### src/rtl/controlador_contexto_regs_pkg.sv
// Shared definitions for the register-context save/restore sequencer:
// state encoding, slot layout constants and the port command payloads.
package controlador_contexto_regs_pkg;

  localparam int unsigned DATA_W       = 32;
  localparam int unsigned REG_W        = 5;
  localparam int unsigned IDX_W        = 6;
  localparam int unsigned NUM_SALVOS   = 31;
  localparam int unsigned SLOT_PC      = 31;
  localparam int unsigned ZERO_REG     = 31;
  localparam int unsigned REG_FP       = 29;
  localparam int unsigned IDX_FIM_REST = 32;

  typedef enum logic [2:0] {
    OCIOSO   = 3'd0,
    SALVA    = 3'd1,
    SALVA_PC = 3'd2,
    RESTAURA = 3'd3,
    FIM      = 3'd4
  } estado_t;

  // Data-memory command issued by the sequencer in one cycle.
  typedef struct packed {
    logic [DATA_W-1:0] endereco;
    logic              escreve;
    logic              le;
    logic [DATA_W-1:0] dado;
  } mem_cmd_t;

  // Register-bank write command issued by the sequencer in one cycle.
  typedef struct packed {
    logic [REG_W-1:0]  indice;
    logic              escreve;
    logic [DATA_W-1:0] dado;
  } banco_cmd_t;

  // Word address of a save slot; idx is zero-extended and the add wraps mod 2^32.
  function automatic logic [DATA_W-1:0] end_slot(input logic [DATA_W-1:0] base,
                                                 input logic [IDX_W-1:0]  idx);
    return base + DATA_W'(idx);
  endfunction

endpackage

### src/rtl/controlador_contexto_regs_if.sv
// Port bundle between the context sequencer, the register bank, data memory
// and the interrupt/pipeline logic.
interface controlador_contexto_regs_if;
  import controlador_contexto_regs_pkg::*;

  logic              SalvaReq;
  logic              RestauraReq;
  logic [DATA_W-1:0] PCAtual;
  logic              Ocupado;
  logic              Pronto;
  logic [REG_W-1:0]  RegLeitura;
  logic [DATA_W-1:0] DadoLido;
  logic [REG_W-1:0]  RegEscrita;
  logic              RegWrite;
  logic [DATA_W-1:0] EscreveDado;
  logic [DATA_W-1:0] MemEnd;
  logic              MemEscreve;
  logic              MemLe;
  logic [DATA_W-1:0] MemDadoEscrita;
  logic [DATA_W-1:0] MemDadoLido;
  logic [DATA_W-1:0] PCRestaurado;
  logic              PCValido;

  modport master (
    input  SalvaReq, RestauraReq, PCAtual, DadoLido, MemDadoLido,
    output Ocupado, Pronto, RegLeitura, RegEscrita, RegWrite, EscreveDado,
           MemEnd, MemEscreve, MemLe, MemDadoEscrita, PCRestaurado, PCValido
  );

  modport slave (
    output SalvaReq, RestauraReq, PCAtual, DadoLido, MemDadoLido,
    input  Ocupado, Pronto, RegLeitura, RegEscrita, RegWrite, EscreveDado,
           MemEnd, MemEscreve, MemLe, MemDadoEscrita, PCRestaurado, PCValido
  );

endinterface

### src/rtl/controlador_contexto_regs.sv
// Context save/restore sequencer: streams registers 0..30 and the PC to
// consecutive memory slots on save, and streams them back on restore.
module controlador_contexto_regs #(
  parameter logic [31:0] SAVE_BASE = 32'h0000_0100,
  parameter int unsigned ZERO_REG  = 31
) (
  input  logic                          Clock,
  input  logic                          Reset,
  controlador_contexto_regs_if.master   bus
);
  import controlador_contexto_regs_pkg::*;

  estado_t           estado, estado_n;
  logic [IDX_W-1:0]  idx, idx_n;
  logic [DATA_W-1:0] pc_rest, pc_rest_n;
  logic              veio_restaura, veio_restaura_n;

  mem_cmd_t          mem_c;
  banco_cmd_t        banco_c;
  logic [REG_W-1:0]  reg_leitura_c;
  logic [REG_W-1:0]  reg_alvo_c;
  logic              pronto_c;
  logic              pc_valido_c;

  // State, slot index and recovered PC
  always_ff @(posedge Clock or negedge Reset) begin
    if (!Reset) begin
      estado        <= OCIOSO;
      idx           <= '0;
      pc_rest       <= '0;
      veio_restaura <= 1'b0;
    end else begin
      estado        <= estado_n;
      idx           <= idx_n;
      pc_rest       <= pc_rest_n;
      veio_restaura <= veio_restaura_n;
    end
  end

  // Next state and per-state port commands
  always_comb begin
    estado_n        = estado;
    idx_n           = idx;
    pc_rest_n       = pc_rest;
    veio_restaura_n = veio_restaura;
    mem_c           = '0;
    banco_c         = '0;
    reg_leitura_c   = '0;
    pronto_c        = 1'b0;
    pc_valido_c     = 1'b0;
    // Restore writes lag the memory read by one cycle, hence idx-1.
    reg_alvo_c      = REG_W'(idx - IDX_W'(1));

    unique case (estado)
      OCIOSO: begin
        veio_restaura_n = 1'b0;
        if (bus.SalvaReq) begin
          estado_n = SALVA;
          idx_n    = '0;
        end else if (bus.RestauraReq) begin
          estado_n = RESTAURA;
          idx_n    = '0;
        end
      end

      SALVA: begin
        reg_leitura_c = REG_W'(idx);
        if (REG_W'(idx) != REG_W'(ZERO_REG)) begin
          mem_c.endereco = end_slot(SAVE_BASE, idx);
          mem_c.escreve  = 1'b1;
          mem_c.dado     = bus.DadoLido;
        end
        if (idx == IDX_W'(NUM_SALVOS - 1)) begin
          estado_n = SALVA_PC;
          idx_n    = '0;
        end else begin
          idx_n = idx + IDX_W'(1);
        end
      end

      SALVA_PC: begin
        mem_c.endereco = end_slot(SAVE_BASE, IDX_W'(SLOT_PC));
        mem_c.escreve  = 1'b1;
        mem_c.dado     = bus.PCAtual;
        estado_n       = FIM;
      end

      RESTAURA: begin
        if (idx <= IDX_W'(SLOT_PC)) begin
          mem_c.endereco = end_slot(SAVE_BASE, idx);
          mem_c.le       = 1'b1;
        end
        if ((idx != '0) && (idx <= IDX_W'(NUM_SALVOS)) &&
            (reg_alvo_c != REG_W'(ZERO_REG))) begin
          banco_c.indice  = reg_alvo_c;
          banco_c.escreve = 1'b1;
          banco_c.dado    = bus.MemDadoLido;
        end
        if (idx == IDX_W'(IDX_FIM_REST)) begin
          pc_rest_n       = bus.MemDadoLido;
          veio_restaura_n = 1'b1;
          estado_n        = FIM;
          idx_n           = '0;
        end else begin
          idx_n = idx + IDX_W'(1);
        end
      end

      FIM: begin
        pronto_c    = 1'b1;
        pc_valido_c = veio_restaura;
        estado_n    = OCIOSO;
      end

      default: begin
        estado_n = OCIOSO;
        idx_n    = '0;
      end
    endcase
  end

  assign bus.Ocupado        = (estado != OCIOSO);
  assign bus.Pronto         = pronto_c;
  assign bus.PCValido       = pc_valido_c;
  assign bus.PCRestaurado   = pc_rest;
  assign bus.RegLeitura     = reg_leitura_c;
  assign bus.RegEscrita     = banco_c.indice;
  assign bus.RegWrite       = banco_c.escreve;
  assign bus.EscreveDado    = banco_c.dado;
  assign bus.MemEnd         = mem_c.endereco;
  assign bus.MemEscreve     = mem_c.escreve;
  assign bus.MemLe          = mem_c.le;
  assign bus.MemDadoEscrita = mem_c.dado;

endmodule
### src/flat_wrapper.sv
// flat-port wrapper written by rule: the top's interface ports become plain ports
module controlador_contexto_regs_flat import controlador_contexto_regs_pkg::*;
#(
  parameter logic [31:0] SAVE_BASE = 32'h0000_0100,
  parameter int unsigned ZERO_REG  = 31
)
  (Clock, Reset, bus_SalvaReq, bus_RestauraReq, bus_PCAtual, bus_DadoLido, bus_MemDadoLido, bus_Ocupado, bus_Pronto, bus_RegLeitura, bus_RegEscrita, bus_RegWrite, bus_EscreveDado, bus_MemEnd, bus_MemEscreve, bus_MemLe, bus_MemDadoEscrita, bus_PCRestaurado, bus_PCValido);
  controlador_contexto_regs_if bus_i ();
  input  logic Clock;
  input  logic Reset;
  input wire logic [$bits(bus_i.SalvaReq)-1:0] bus_SalvaReq;
  input wire logic [$bits(bus_i.RestauraReq)-1:0] bus_RestauraReq;
  input wire logic [$bits(bus_i.PCAtual)-1:0] bus_PCAtual;
  input wire logic [$bits(bus_i.DadoLido)-1:0] bus_DadoLido;
  input wire logic [$bits(bus_i.MemDadoLido)-1:0] bus_MemDadoLido;
  output wire logic [$bits(bus_i.Ocupado)-1:0] bus_Ocupado;
  output wire logic [$bits(bus_i.Pronto)-1:0] bus_Pronto;
  output wire logic [$bits(bus_i.RegLeitura)-1:0] bus_RegLeitura;
  output wire logic [$bits(bus_i.RegEscrita)-1:0] bus_RegEscrita;
  output wire logic [$bits(bus_i.RegWrite)-1:0] bus_RegWrite;
  output wire logic [$bits(bus_i.EscreveDado)-1:0] bus_EscreveDado;
  output wire logic [$bits(bus_i.MemEnd)-1:0] bus_MemEnd;
  output wire logic [$bits(bus_i.MemEscreve)-1:0] bus_MemEscreve;
  output wire logic [$bits(bus_i.MemLe)-1:0] bus_MemLe;
  output wire logic [$bits(bus_i.MemDadoEscrita)-1:0] bus_MemDadoEscrita;
  output wire logic [$bits(bus_i.PCRestaurado)-1:0] bus_PCRestaurado;
  output wire logic [$bits(bus_i.PCValido)-1:0] bus_PCValido;
  assign bus_i.SalvaReq = bus_SalvaReq;
  assign bus_i.RestauraReq = bus_RestauraReq;
  assign bus_i.PCAtual = bus_PCAtual;
  assign bus_i.DadoLido = bus_DadoLido;
  assign bus_i.MemDadoLido = bus_MemDadoLido;
  assign bus_Ocupado = bus_i.Ocupado;
  assign bus_Pronto = bus_i.Pronto;
  assign bus_RegLeitura = bus_i.RegLeitura;
  assign bus_RegEscrita = bus_i.RegEscrita;
  assign bus_RegWrite = bus_i.RegWrite;
  assign bus_EscreveDado = bus_i.EscreveDado;
  assign bus_MemEnd = bus_i.MemEnd;
  assign bus_MemEscreve = bus_i.MemEscreve;
  assign bus_MemLe = bus_i.MemLe;
  assign bus_MemDadoEscrita = bus_i.MemDadoEscrita;
  assign bus_PCRestaurado = bus_i.PCRestaurado;
  assign bus_PCValido = bus_i.PCValido;
  controlador_contexto_regs #(.SAVE_BASE(SAVE_BASE), .ZERO_REG(ZERO_REG)) u_core (.Clock(Clock), .Reset(Reset), .bus(bus_i));
endmodule
### config.mk
export PLATFORM = asap7
export DESIGN_NAME = controlador_contexto_regs_flat
export DESIGN_NICKNAME = d
export VERILOG_FILES = /design/src/rtl/controlador_contexto_regs_pkg.sv /design/src/rtl/controlador_contexto_regs_if.sv /design/src/rtl/controlador_contexto_regs.sv /design/src/flat_wrapper.sv
export SDC_FILE = /design/constraint.sdc
export NUM_CORES = 1
export LEC_CHECK = 0
export CAP_MARGIN = 20
export CELL_PAD_IN_SITES_DETAIL_PLACEMENT = 1
export CELL_PAD_IN_SITES_GLOBAL_PLACEMENT = 1
export CORE_MARGIN = 2
export CORE_UTILIZATION = 30
export CORNER = BC
export CTS_CLUSTER_DIAMETER = 25
export CTS_CLUSTER_SIZE = 8
export DETAILED_ROUTE_END_ITERATION = 12
export DONT_BUFFER_PORTS = 1
export GPL_TIMING_DRIVEN = 0
export PLACE_DENSITY = 0.61
export SLEW_MARGIN = 20
export SYNTH_ARGS = -nofsm -noshare
export SYNTH_HDL_FRONTEND = slang
export SYNTH_SLANG_ARGS = --single-unit
### constraint.sdc
# times in ps, capacitances in fF
create_clock -name Clock -period 230 [get_ports Clock]
set_input_delay 46 -clock Clock [delete_from_list [all_inputs] [get_ports Clock]]
set_output_delay 46 -clock Clock [all_outputs]
set_load 0.5 [all_outputs]
==> results of run 1 <==
==> layer usage <==
| metal | GRT usage (%) | up-vias | part of all wire [%] |
|---|---|---|---|
| M1 | - | 1325 | - |
| M2 | 12.7 | 1961 | 33 |
| M3 | 12.6 | 407 | 39 |
| M4 | 7.32 | 108 | 21 |
| M5 | 2.82 | 2 | 6.7 |
| M6 | 0 | 0 | 0 |
| M7 | 0 | - | 0 |
==> worst max-delay path, stage by stage (launching register included) <==
cell and delay [ps]:
DFFASRHQNx1_ASAP7_75t_R 48, BUFx6f_ASAP7_75t_R 17, OR4x1_ASAP7_75t_R 25, OR2x2_ASAP7_75t_R 20, AND2x2_ASAP7_75t_R 15, OR3x1_ASAP7_75t_R 19
BUFx3_ASAP7_75t_R 16, OA21x2_ASAP7_75t_R 14
==> synthesized netlist by cell type <==
cell type	n
BUFx3_ASAP7_75t_R	4
NAND2x1_ASAP7_75t_R	33
AOI211x1_ASAP7_75t_R	2
AO221x1_ASAP7_75t_R	1
AND4x1_ASAP7_75t_R	2
OR4x1_ASAP7_75t_R	1
TIELOx1_ASAP7_75t_R	1
NOR2x1_ASAP7_75t_R	6
AO32x1_ASAP7_75t_R	32
TIEHIx1_ASAP7_75t_R	1
OR5x1_ASAP7_75t_R	1
AND5x1_ASAP7_75t_R	2
AO21x1_ASAP7_75t_R	12
OA21x2_ASAP7_75t_R	40
AND3x1_ASAP7_75t_R	43
INVx1_ASAP7_75t_R	47
OR3x1_ASAP7_75t_R	5
AND4x2_ASAP7_75t_R	1
BUFx6f_ASAP7_75t_R	1
NAND2x2_ASAP7_75t_R	1
OR2x2_ASAP7_75t_R	2
OAI21x1_ASAP7_75t_R	2
BUFx12f_ASAP7_75t_R	2
BUFx2_ASAP7_75t_R	50
DFFASRHQNx1_ASAP7_75t_R	42
OA211x2_ASAP7_75t_R	1
AND2x2_ASAP7_75t_R	11
AO22x1_ASAP7_75t_R	1
==> sequential cells by signal (all words and copies together) (netlist names) <==
name / flops
u_core.veio_restaura: 1
u_core.estado: 3
u_core.bus.PCRestaurado: 32
u_core.idx: 6
==> cells in the final DEF, fill, tap and decap left out, types with 2 or more instances in the layout <==
master and count:
NOR2x1_ASAP7_75t_R 6, BUFx12f_ASAP7_75t_R 8, NAND2x2_ASAP7_75t_R 3, AND4x1_ASAP7_75t_R 2, DFFASRHQNx1_ASAP7_75t_R 42, INVx1_ASAP7_75t_R 45
BUFx4_ASAP7_75t_R 5, AND3x1_ASAP7_75t_R 40, AND2x4_ASAP7_75t_R 2, BUFx2_ASAP7_75t_R 32, AO21x1_ASAP7_75t_R 12, AND2x2_ASAP7_75t_R 9
BUFx3_ASAP7_75t_R 37, INVx4_ASAP7_75t_R 2, TIELOx1_ASAP7_75t_R 25, NAND2x1_ASAP7_75t_R 31, OR3x1_ASAP7_75t_R 5, BUFx6f_ASAP7_75t_R 23
TIEHIx1_ASAP7_75t_R 42, AO32x1_ASAP7_75t_R 32, AND5x1_ASAP7_75t_R 2, OA21x2_ASAP7_75t_R 40, AND3x2_ASAP7_75t_R 2, OAI21x1_ASAP7_75t_R 2
OR2x2_ASAP7_75t_R 2, AOI211x1_ASAP7_75t_R 2
==> logic make-up (layout without fill, tap and decap cells) <==
family / count (synthesis) / in the layout / synth area share [%]
buf+inv: 104 / 156 / 15.9
compound gates: 91 / 91 / 23.3
other cells: 2 / 67 / 0.207
flops: 42 / 42 / 37.7
simple gates: 108 / 108 / 22.9
==> cell type report <==
cell class	instances	area [um^2]
fill	885	81.2
multi-input combinational	199	19.9
sequential	42	15.9
buffer	57	6.31
timing repair buffer	44	4.83
tie	67	2.93
tap	86	2.51
inverter	47	2.11
clock buffer	7	0.919
clock inverter	1	0.0875
==> metrics by stage <==
| step | cell area, um^2 | instances |
|---|---|---|
| 2_1_floorplan | 45.1 | 412 |
| 3_3_place_gp | 47.6 | 498 |
| 3_5_place_dp | 47.6 | 498 |
| 4_1_cts | 52.2 | 526 |
| 5_1_grt | 55.5 | 550 |
| 6_report | 55.5 | 550 |
==> final timing paths <==
path	start	slack [ps]	endpoint	cells past startpoint
max reg2reg	u_core.idx[2]	-18	u_core.bus.PCRestaurado[15]	10
min in group asynchronous	Reset	20	u_core.bus.PCRestaurado[30]	1
max	u_core.idx[0]	-33	bus_MemEnd[3]	7
min reg2reg	u_core.veio_restaura	38	u_core.veio_restaura	1
min	bus_MemDadoLido[22]	4	u_core.bus.PCRestaurado[22]	1
max in group asynchronous	Reset	171	u_core.bus.PCRestaurado[31]	1
==> where the power goes <==
group / internal, mW / switching, mW
logic: 0.609 / 0.509
clock network: 0.104 / 0.0939
registers: 0.192 / 0.00886
total: 0.905 / 0.612
==> timing repair <==
item / CTS / global route
endpoints found under the setup margin: 105 / 117
resized for setup: 52 / 35
hold buffers: 1 / 0
pin swaps: 9 / 20
hold endpoints to repair: 42 / 0
gates cloned: 2 / 9
setup buffers: 17 / 15
==> out/metrics.csv, run 1 <==
stage;metric;value;unit
global_routing;global_route_wire_length_before_repair;2220;um
floorplan;initial_core_util;30.9;%
critical_path;data_required_time_at_the_worst_endpoint;184;ps
global_routing;vias_in_the_first_global_route;3566;
sta;holdWs;3.72;ps
floorplan;chipHeight;15.9;um
cells_and_area;areaGrowthSynthToFinish;31.4;%
logic_synthesis;synth.distinct_cells;28;
routing;drt_pre_antenna_iters;4;
sta;timing.setup.tns;-2321;ps
routing;dr_total_vias;3803;
cells_and_area;final_util;40.6;%
clock_tree;tritoncts;built;
place;dp_hpwl;1270;um
routing;viasPerCell;6.91;
routing;drc;0;
sta;finalSetupViolCount;110;
logic_synthesis;synth-seq-cells;42;
clock_tree;clock_latency;43;ps
pwr;pwr_density_cell;27300;nW/um^2
routing;drtIter0Drc;71;
logic_synthesis;synth.top_cell.area_share;37.7;%
sta;timing.slew.headroom;50.5;%
cells_and_area;final_net_count;563;
routing;totalWireLength;1620;um
global_routing;grt_max_degree;43;
pwr;power.static_leakage;34.3;nW
sta;worst_slew_pin_slew;158;ps
critical_path;timing.critical_path.from_type;flop;
critical_path;cp-end-kind;output pin;
logic_synthesis;syn-cell-area;42.2;um^2
clock_tree;clock_h_tree_levels;2;
run_status;violated_checks;setup timing;
logic_synthesis;ys_seq_area_share;37.7;%
logic_synthesis;synth_top_cell_by_area;DFFASRHQNx1_ASAP7_75t_R;
sta;drv_slew;0;
critical_path;crit_fanout;5;
sta;fin_ws;-32.9;ps
place;post-place-ws;-18.5;ps
logic_synthesis;syn-instance-count;347;
sta;clock.fmax;3.80;GHz
routing;routed-wl-m4;341;um
floorplan;die-width;15.9;um
sta;rsz0062_at_grt;yes;
run;drv_cap;0;
global_routing;gr-total-overflow;0;
place;io_buffers;0;
critical_path;worst-endpoint-arrival;217;ps
sta;period_share;114;%
routing;wl_per_cell;2.95;um
clock_tree;cts_max_path_buffers;2;
cells_and_area;antenna-diode-count;0;
floorplan;core.rowCount;43;
floorplan;die_area;252;um^2
clock_tree;root_buffer;BUFx4_ASAP7_75t_R;
sta;fin_worst_skew;2.88;ps
sta;final-hold-violation-count;0;
clock_tree;cts.reportedPaths.clkPinSlew;19;ps
cells_and_area;final_layout_size_suffix_gt1_share;37.1;%
pwr;power;1.52;mW
pwr;max-vdd-ir-drop;7.30;mV
routing;route.layer.m2.wl;532;um
run_status;status;complete, but fails checks;
critical_path;timing_worst_setup_path_type;flop to output pin;
min_path;hold_path_class;input port to flop;
global_routing;grtUsageTotal;7.12;%
logic_synthesis;syn_avg_cell_area;0.122;um^2
floorplan;core_area;137;um^2
clock_tree;cts-buffers-inserted;5;
sta;layout_min_cycle_time;263;ps
logic_synthesis;synth.top_cells.by_area;DFFASRHQNx1_ASAP7_75t_R (38%), OA21x2_ASAP7_75t_R (9.7%), AND3x1_ASAP7_75t_R (8.9%);
routing;m3WireLength;638;um
place;globalplace.congestion;0.556;
floorplan;io_pins;244;
clock_tree;numClockSinks;42;
routing;post_detailed_route_count_of_antenna_violating_nets;0;
logic_synthesis;synth.yosys.warnings;1;
Note: power is estimated with default switching activity, not from simulation.
==> run 2, diff against run 1 <==
--- a/config.mk
+++ b/config.mk
@@ -16,7 +16,7 @@
 export DETAILED_ROUTE_END_ITERATION = 12
 export DONT_BUFFER_PORTS = 1
 export GPL_TIMING_DRIVEN = 0
-export PLACE_DENSITY = 0.61
+export PLACE_DENSITY = 0.69
 export SLEW_MARGIN = 20
 export SYNTH_ARGS = -nofsm -noshare
 export SYNTH_HDL_FRONTEND = slang
==> run 2 against run 1 <==
Net effect: the flow still finishes with violations (setup timing); global-route usage is 0.18 points higher; clock skew fell by 0.38 ps; critical path type unchanged; utilization is 1.0 points higher; total power is 7.8% lower; clock power down 21%; fmax is 0.81% lower; clock-buffer cell count shrank 1; wire length increased by 1.7%; flip-flop and latch count unchanged.
==> out/metrics.csv, run 2 (synthesis results as in run 1) <==
stage;metric;value;unit;change
critical_path;timing_worst_setup_path_type;flop to output pin;;
routing;totalWireLength;1650;um;+1.7%
sta;final-hold-violation-count;0;;unchanged
pwr;pwr_density_cell;24600;nW/um^2;-10%
sta;timing.slew.headroom;56.9;%;+6.4 points
cells_and_area;layout.cells.most_common;INVx1_ASAP7_75t_R;;
cells_and_area;area_of_the_multi_input_gates;21.0;um^2;+5.4%
cells_and_area;final_layout_size_suffix_gt1_share;39.9;%;+2.8 points
global_routing;vias_in_the_first_global_route;3567;;+0.028%
floorplan;chipHeight;15.9;um;unchanged
global_routing;grtUsageTotal;7.30;%;+0.18 points
routing;drc;0;;unchanged
floorplan;io_pins;244;;unchanged
routing;dr_total_vias;3780;;-0.60%
pwr;max-vdd-ir-drop;5.91;mV;-19%
clock_tree;cts.reportedPaths.clkPinSlew;20;ps;about the same
sta;period_share;115;%;+0.93 points
place;dp_hpwl;1300;um;+2.4%
cells_and_area;final-seq-area;15.9;um^2;unchanged
critical_path;crit_fanout;5;;unchanged
cells_and_area;post_layout_instance_area;56.9;um^2;+2.5%
routing;viasPerCell;6.94;;+0.31%
run_status;violated_checks;setup timing;;
routing;drt_pre_antenna_iters;4;;unchanged
floorplan;core.rowCount;43;;unchanged
clock_tree;clock_latency;42;ps;about the same
sta;layout_min_cycle_time;265;ps;+2.13 ps
cells_and_area;layout_common_cells;INVx1_ASAP7_75t_R (45), DFFASRHQNx1_ASAP7_75t_R (42), TIEHIx1_ASAP7_75t_R (42);;
critical_path;worst-endpoint-arrival;219;ps;+2 ps
routing;drtIter0Drc;108;;+52%
global_routing;global_route_wire_length_before_repair;2270;um;+2.2%
cells_and_area;largest_register_ff_count;32;;unchanged
sta;drv_slew;0;;unchanged
critical_path;data_required_time_at_the_worst_endpoint;184;ps;about the same
clock_tree;cts-buffers-inserted;5;;unchanged
critical_path;timing.critical_path.from_type;flop;;
clock_tree;root_buffer;BUFx4_ASAP7_75t_R;;
place;globalplace.congestion;0.570;;+2.6%
sta;rsz0062_at_grt;yes;;
place;io_buffers;0;;unchanged
critical_path;cp-endpoint;bus_MemEnd[3];;
critical_path;path_depth_of_the_worst_reg2reg_path;9;;-1
clock_tree;numClockSinks;42;;unchanged
place;post-place-ws;-17.0;ps;+1.54 ps
routing;wl_per_cell;3.02;um;+2.6%
floorplan;die-width;15.9;um;unchanged
global_routing;gr-total-overflow;0;;unchanged
sta;fin_worst_skew;2.50;ps;-0.379 ps
critical_path;r2r-end;u_core.bus.PCRestaurado[4];;
cells_and_area;antenna-diode-count;0;;unchanged
cells_and_area;final_net_count;558;;-0.89%
run_status;status;complete, but fails checks;;
routing;post_detailed_route_count_of_antenna_violating_nets;0;;unchanged
pwr;power.static_leakage;37.6;nW;+9.6%
place;placement.cell_area;47.6;um^2;unchanged
critical_path;r2r-start;u_core.idx[3];;
clock_tree;clock_h_tree_levels;2;;unchanged
sta;clock.fmax;3.77;GHz;-0.81%
sta;worst_slew_pin_slew;138;ps;-20.5 ps
run;drv_cap;0;;unchanged
clock_tree;cts_max_path_buffers;2;;unchanged
cells_and_area;final.fill_count;862;;-2.6%
critical_path;reg2reg_setup_slack;-11;ps;+7 ps
critical_path;critical_path.startpoint;u_core.idx[0];;
sta;fin_ws;-35.1;ps;-2.13 ps
floorplan;core_area;137;um^2;unchanged
cells_and_area;final_util;41.6;%;+1.0 points
min_path;hold_path_class;input port to flop;;
floorplan;die_area;252;um^2;unchanged
sta;finalSetupViolCount;98;;-11%
floorplan;initial_core_util;30.9;%;unchanged
sta;holdWs;3.38;ps;-0.346 ps
sta;timing.setup.tns;-1765;ps;+556 ps
cells_and_area;areaGrowthSynthToFinish;34.7;%;
critical_path;cp-end-kind;output pin;;
clock_tree;tritoncts;built;;
global_routing;grt_max_degree;43;;unchanged
==> run 2: cell types whose count changed in the layout (fill, tap and decap cells not counted), sizes merged <==
cell / delta
INV: +1
BUF: -6
==> run 2: worst min-delay path by stage <==
stage	start	slack (ps)	cells past startpoint	end
floorplan	Reset	29	0	u_core.bus.PCRestaurado[0]
global placement	Reset	30	0	u_core.bus.PCRestaurado[19]
detailed placement	Reset	31	0	u_core.bus.PCRestaurado[22]
CTS	bus_MemDadoLido[23]	3	1	u_core.bus.PCRestaurado[23]
global route	bus_MemDadoLido[25]	0.9	1	u_core.bus.PCRestaurado[25]
finish	bus_MemDadoLido[11]	3	1	u_core.bus.PCRestaurado[11]
==> run 2: cell type report <==
class / count / area share (%)
clock inverter: 2 / 0.282
clock buffer: 6 / 1.03
buffer: 57 / 11.9
timing repair buffer: 39 / 8.59
multi-input combinational: 199 / 36.9
inverter: 47 / 3.74
tap: 86 / 4.41
tie: 67 / 5.15
sequential: 42 / 28.0
==> run 2: layer usage <==
metal  share of wire [%]  GRT usage [%]  up-vias  wire length, um
M4                    21           7.38       93              353
M3                    41           12.9      425              675
M6                     0              0        0                0
M5                   5.8           2.50        0               96
M1                     -              -     1315                -
M2                    32           13.6     1947              520
M7                     0              0        -                0
==> run 2: repair_timing <==
item / CTS / global route
pin swaps: 35 / 9
endpoints found under the setup margin: 104 / 111
setup buffers: 13 / 14
hold buffers: 1 / 0
hold endpoints to repair: 42 / 0
gates resized for setup: 67 / 51
cloned: 6 / 5
==> run 2: report_power, final <==
group	internal (mW)	total, mW	switching (mW)
logic	0.544	1.04	0.494
clock network	0.0629	0.156	0.0933
registers	0.192	0.204	0.0118
total	0.799	1.40	0.599
==> run 2: metrics by stage <==
step / instances / power, mW
after floorplan: 412 / 0.841
after global placement: 498 / 0.946
after detailed placement: 498 / 0.952
after CTS: 526 / 1.37
after global routing: 545 / 1.47
final: 545 / 1.40
==> run 2: worst max-delay path, cell delays in order, from the launching register on <==
cell and delay (ps):
DFFASRHQNx1_ASAP7_75t_R 47, BUFx6f_ASAP7_75t_R 17, OR4x1_ASAP7_75t_R 28, OR2x2_ASAP7_75t_R 20, AND2x2_ASAP7_75t_R 15, OR3x1_ASAP7_75t_R 19, BUFx3_ASAP7_75t_R 16, OA21x2_ASAP7_75t_R 14
==> run 3, diff against run 2 <==
==> constraint.sdc (replaced) <==
# times in ps, capacitances in fF
create_clock -name Clock -period 230 [get_ports Clock]
set_input_delay 11.5 -clock Clock [delete_from_list [all_inputs] [get_ports Clock]]
set_output_delay 11.5 -clock Clock [all_outputs]
set_load 0.5 [all_outputs]
==> run 3 against run 2 <==
Net effect: setup slack better by 35 ps; fmax up 15%; sequential share of layout area down 0.76 points; non-clock buffer count up 80; the run ends with hold timing unresolved; wire length up 5.3%; flip-flop and latch count unchanged; clock skew up 0.10 ps; clock-buffer cell count unchanged; cell count up 15%.
==> out/metrics.csv, run 3 (synthesis results as in run 1) <==
stage;metric;value;unit;change
clock_tree;numClockSinks;42;;unchanged
pwr;max-vdd-ir-drop;4.79;mV;-19%
cells_and_area;areaGrowthSynthToFinish;38.4;%;
sta;drv_slew;0;;unchanged
run_status;violated_checks;hold timing;;
pwr;power.static_leakage;33.2;nW;-12%
floorplan;chipHeight;15.9;um;unchanged
sta;timing.setup.tns;0;ps;+1765 ps
sta;rsz0062_at_grt;yes;;
place;globalplace.congestion;0.570;;unchanged
cells_and_area;final_layout_size_suffix_gt1_share;45.3;%;+5.4 points
routing;drc;0;;unchanged
critical_path;r2r-end;u_core.bus.PCRestaurado[18];;
floorplan;initial_core_util;30.9;%;unchanged
sta;clock.fmax;4.35;GHz;+15%
critical_path;data_required_time_at_the_worst_endpoint;219;ps;+35 ps
run_status;status;complete, but fails checks;;
clock_tree;tritoncts;built;;
sta;period_share;99.9;%;-15 points
routing;drtIter0Drc;103;;-4.6%
clock_tree;clock_h_tree_levels;2;;unchanged
clock_tree;clock_latency;42;ps;about the same
place;io_buffers;0;;unchanged
clock_tree;cts_max_path_buffers;2;;unchanged
sta;fin_worst_skew;2.60;ps;+0.101 ps
floorplan;core.rowCount;43;;unchanged
global_routing;grt_max_degree;43;;unchanged
cells_and_area;area_of_the_multi_input_gates;19.6;um^2;-6.3%
global_routing;grtUsageTotal;7.92;%;+0.62 points
place;dp_hpwl;1300;um;unchanged
routing;drt_pre_antenna_iters;4;;unchanged
critical_path;timing.critical_path.from_type;flop;;
sta;fin_ws;0.267;ps;+35.3 ps
cells_and_area;layout.cells.most_common;BUFx2_ASAP7_75t_R;;
floorplan;core_area;137;um^2;unchanged
run;drv_cap;0;;unchanged
global_routing;gr-total-overflow;0;;unchanged
routing;post_detailed_route_count_of_antenna_violating_nets;0;;unchanged
floorplan;die_area;252;um^2;unchanged
critical_path;crit_fanout;5;;unchanged
min_path;hold_path_class;input port to async pin;;
critical_path;worst-endpoint-arrival;218;ps;about the same
sta;final-hold-violation-count;2;;+2
critical_path;reg2reg_setup_slack;4;ps;+16 ps
cells_and_area;final_net_count;638;;+14%
sta;worst_slew_pin_slew;149;ps;+11.5 ps
place;dp_cells;498;;unchanged
global_routing;vias_in_the_first_global_route;3911;;+9.6%
cells_and_area;post_layout_nonfiller_instances;625;;+15%
sta;holdWs;-1.79;ps;-5.17 ps
critical_path;r2r-start;u_core.idx[3];;
sta;timing.slew.headroom;53.3;%;-3.6 points
cells_and_area;layout_common_cells;BUFx2_ASAP7_75t_R (141), INVx1_ASAP7_75t_R (45), DFFASRHQNx1_ASAP7_75t_R (42), TIEHIx1_ASAP7_75t_R (42), AND3x1_ASAP7_75t_R (41);;
clock_tree;cts.reportedPaths.clkPinSlew;18;ps;-2 ps
cells_and_area;post_layout_instance_area;58.5;um^2;+2.8%
floorplan;die-width;15.9;um;unchanged
cells_and_area;final-seq-area;15.9;um^2;unchanged
critical_path;timing_worst_setup_path_type;flop to output pin;;
critical_path;cp-end-kind;output pin;;
routing;viasPerCell;6.67;;-3.8%
sta;finalSetupViolCount;0;;-100%
cells_and_area;final.fill_count;928;;+7.7%
pwr;power;1.27;mW;-9.4%
floorplan;io_pins;244;;unchanged
routing;totalWireLength;1740;um;+5.3%
clock_tree;root_buffer;BUFx4_ASAP7_75t_R;;
routing;dr_total_vias;4169;;+10%
place;post-place-ws;-2.97;ps;+14.0 ps
sta;layout_min_cycle_time;230;ps;-35.3 ps
routing;wl_per_cell;2.78;um;-8.1%
pwr;pwr_density_cell;21600;nW/um^2;-12%
critical_path;path_depth_of_the_worst_reg2reg_path;8;;-1
cells_and_area;largest_register_ff_count;32;;unchanged
global_routing;global_route_wire_length_before_repair;2460;um;+8.6%
cells_and_area;antenna-diode-count;0;;unchanged
clock_tree;cts-buffers-inserted;5;;unchanged
cells_and_area;final_util;42.8;%;+1.2 points
place;placement.cell_area;47.6;um^2;unchanged
## run 3: repair_timing
action                     CTS  global route
cloned                       0             2
setup buffers                6             9
resized for setup           23            14
setup endpoints to repair   93            90
hold endpoints to repair    76             0
pin swaps                    4             7
hold buffers               102             0
## run 3: power breakdown
group	switching [mW]	internal [mW]	leakage [nW]	total [mW]
clock network	0.0927	0.0629	0.538	0.156
logic	0.460	0.445	28.4	0.904
registers	0.0138	0.192	4.24	0.206
## run 3: area by class of cell
cell class              count  share of cell area, %
multi-input cells         199                   33.6
tie cells                  67                   5.01
clock buffers               6                  0.998
inverters                  47                   3.57
clock inverters             2                  0.274
repair buffers            119                   15.8
flip-flops and latches     42                   27.2
well taps                  86                   4.29
plain buffers              57                   9.28
## run 3: how the worst max path moves through the flow
| stage | startpoint | endpoint | slack [ps] |
|---|---|---|---|
| finish | u_core.idx[0] | bus_MemEnd[3] | 0.3 |
| global placement | u_core.idx[1] | u_core.bus.PCRestaurado[16] | -1 |
| global route | u_core.idx[0] | bus_MemEnd[0] | -8 |
| CTS | u_core.idx[0] | bus_MemEnd[0] | -1 |
| detailed placement | u_core.idx[1] | u_core.bus.PCRestaurado[15] | -3 |
| floorplan | u_core.idx[1] | u_core.bus.PCRestaurado[22] | 14 |
## run 3: critical path, cell delays in order, from the launching register on
cell and delay [ps]:
DFFASRHQNx1_ASAP7_75t_R 47, BUFx6f_ASAP7_75t_R 17, OR4x1_ASAP7_75t_R 28, OR2x2_ASAP7_75t_R 20
AND2x2_ASAP7_75t_R 15, OR3x1_ASAP7_75t_R 18, BUFx3_ASAP7_75t_R 16, OA21x2_ASAP7_75t_R 14
## run 3: per-layer routing
layer | global-route usage (%) | routed length [um] | vias to the layer above
M1 | - | - | 1475
M2 | 15.0 | 563 | 2125
M3 | 14.7 | 716 | 472
M4 | 7.14 | 354 | 97
M5 | 2.48 | 101 | 0
M6 | 0 | 0 | 0
M7 | 0 | 0 | -
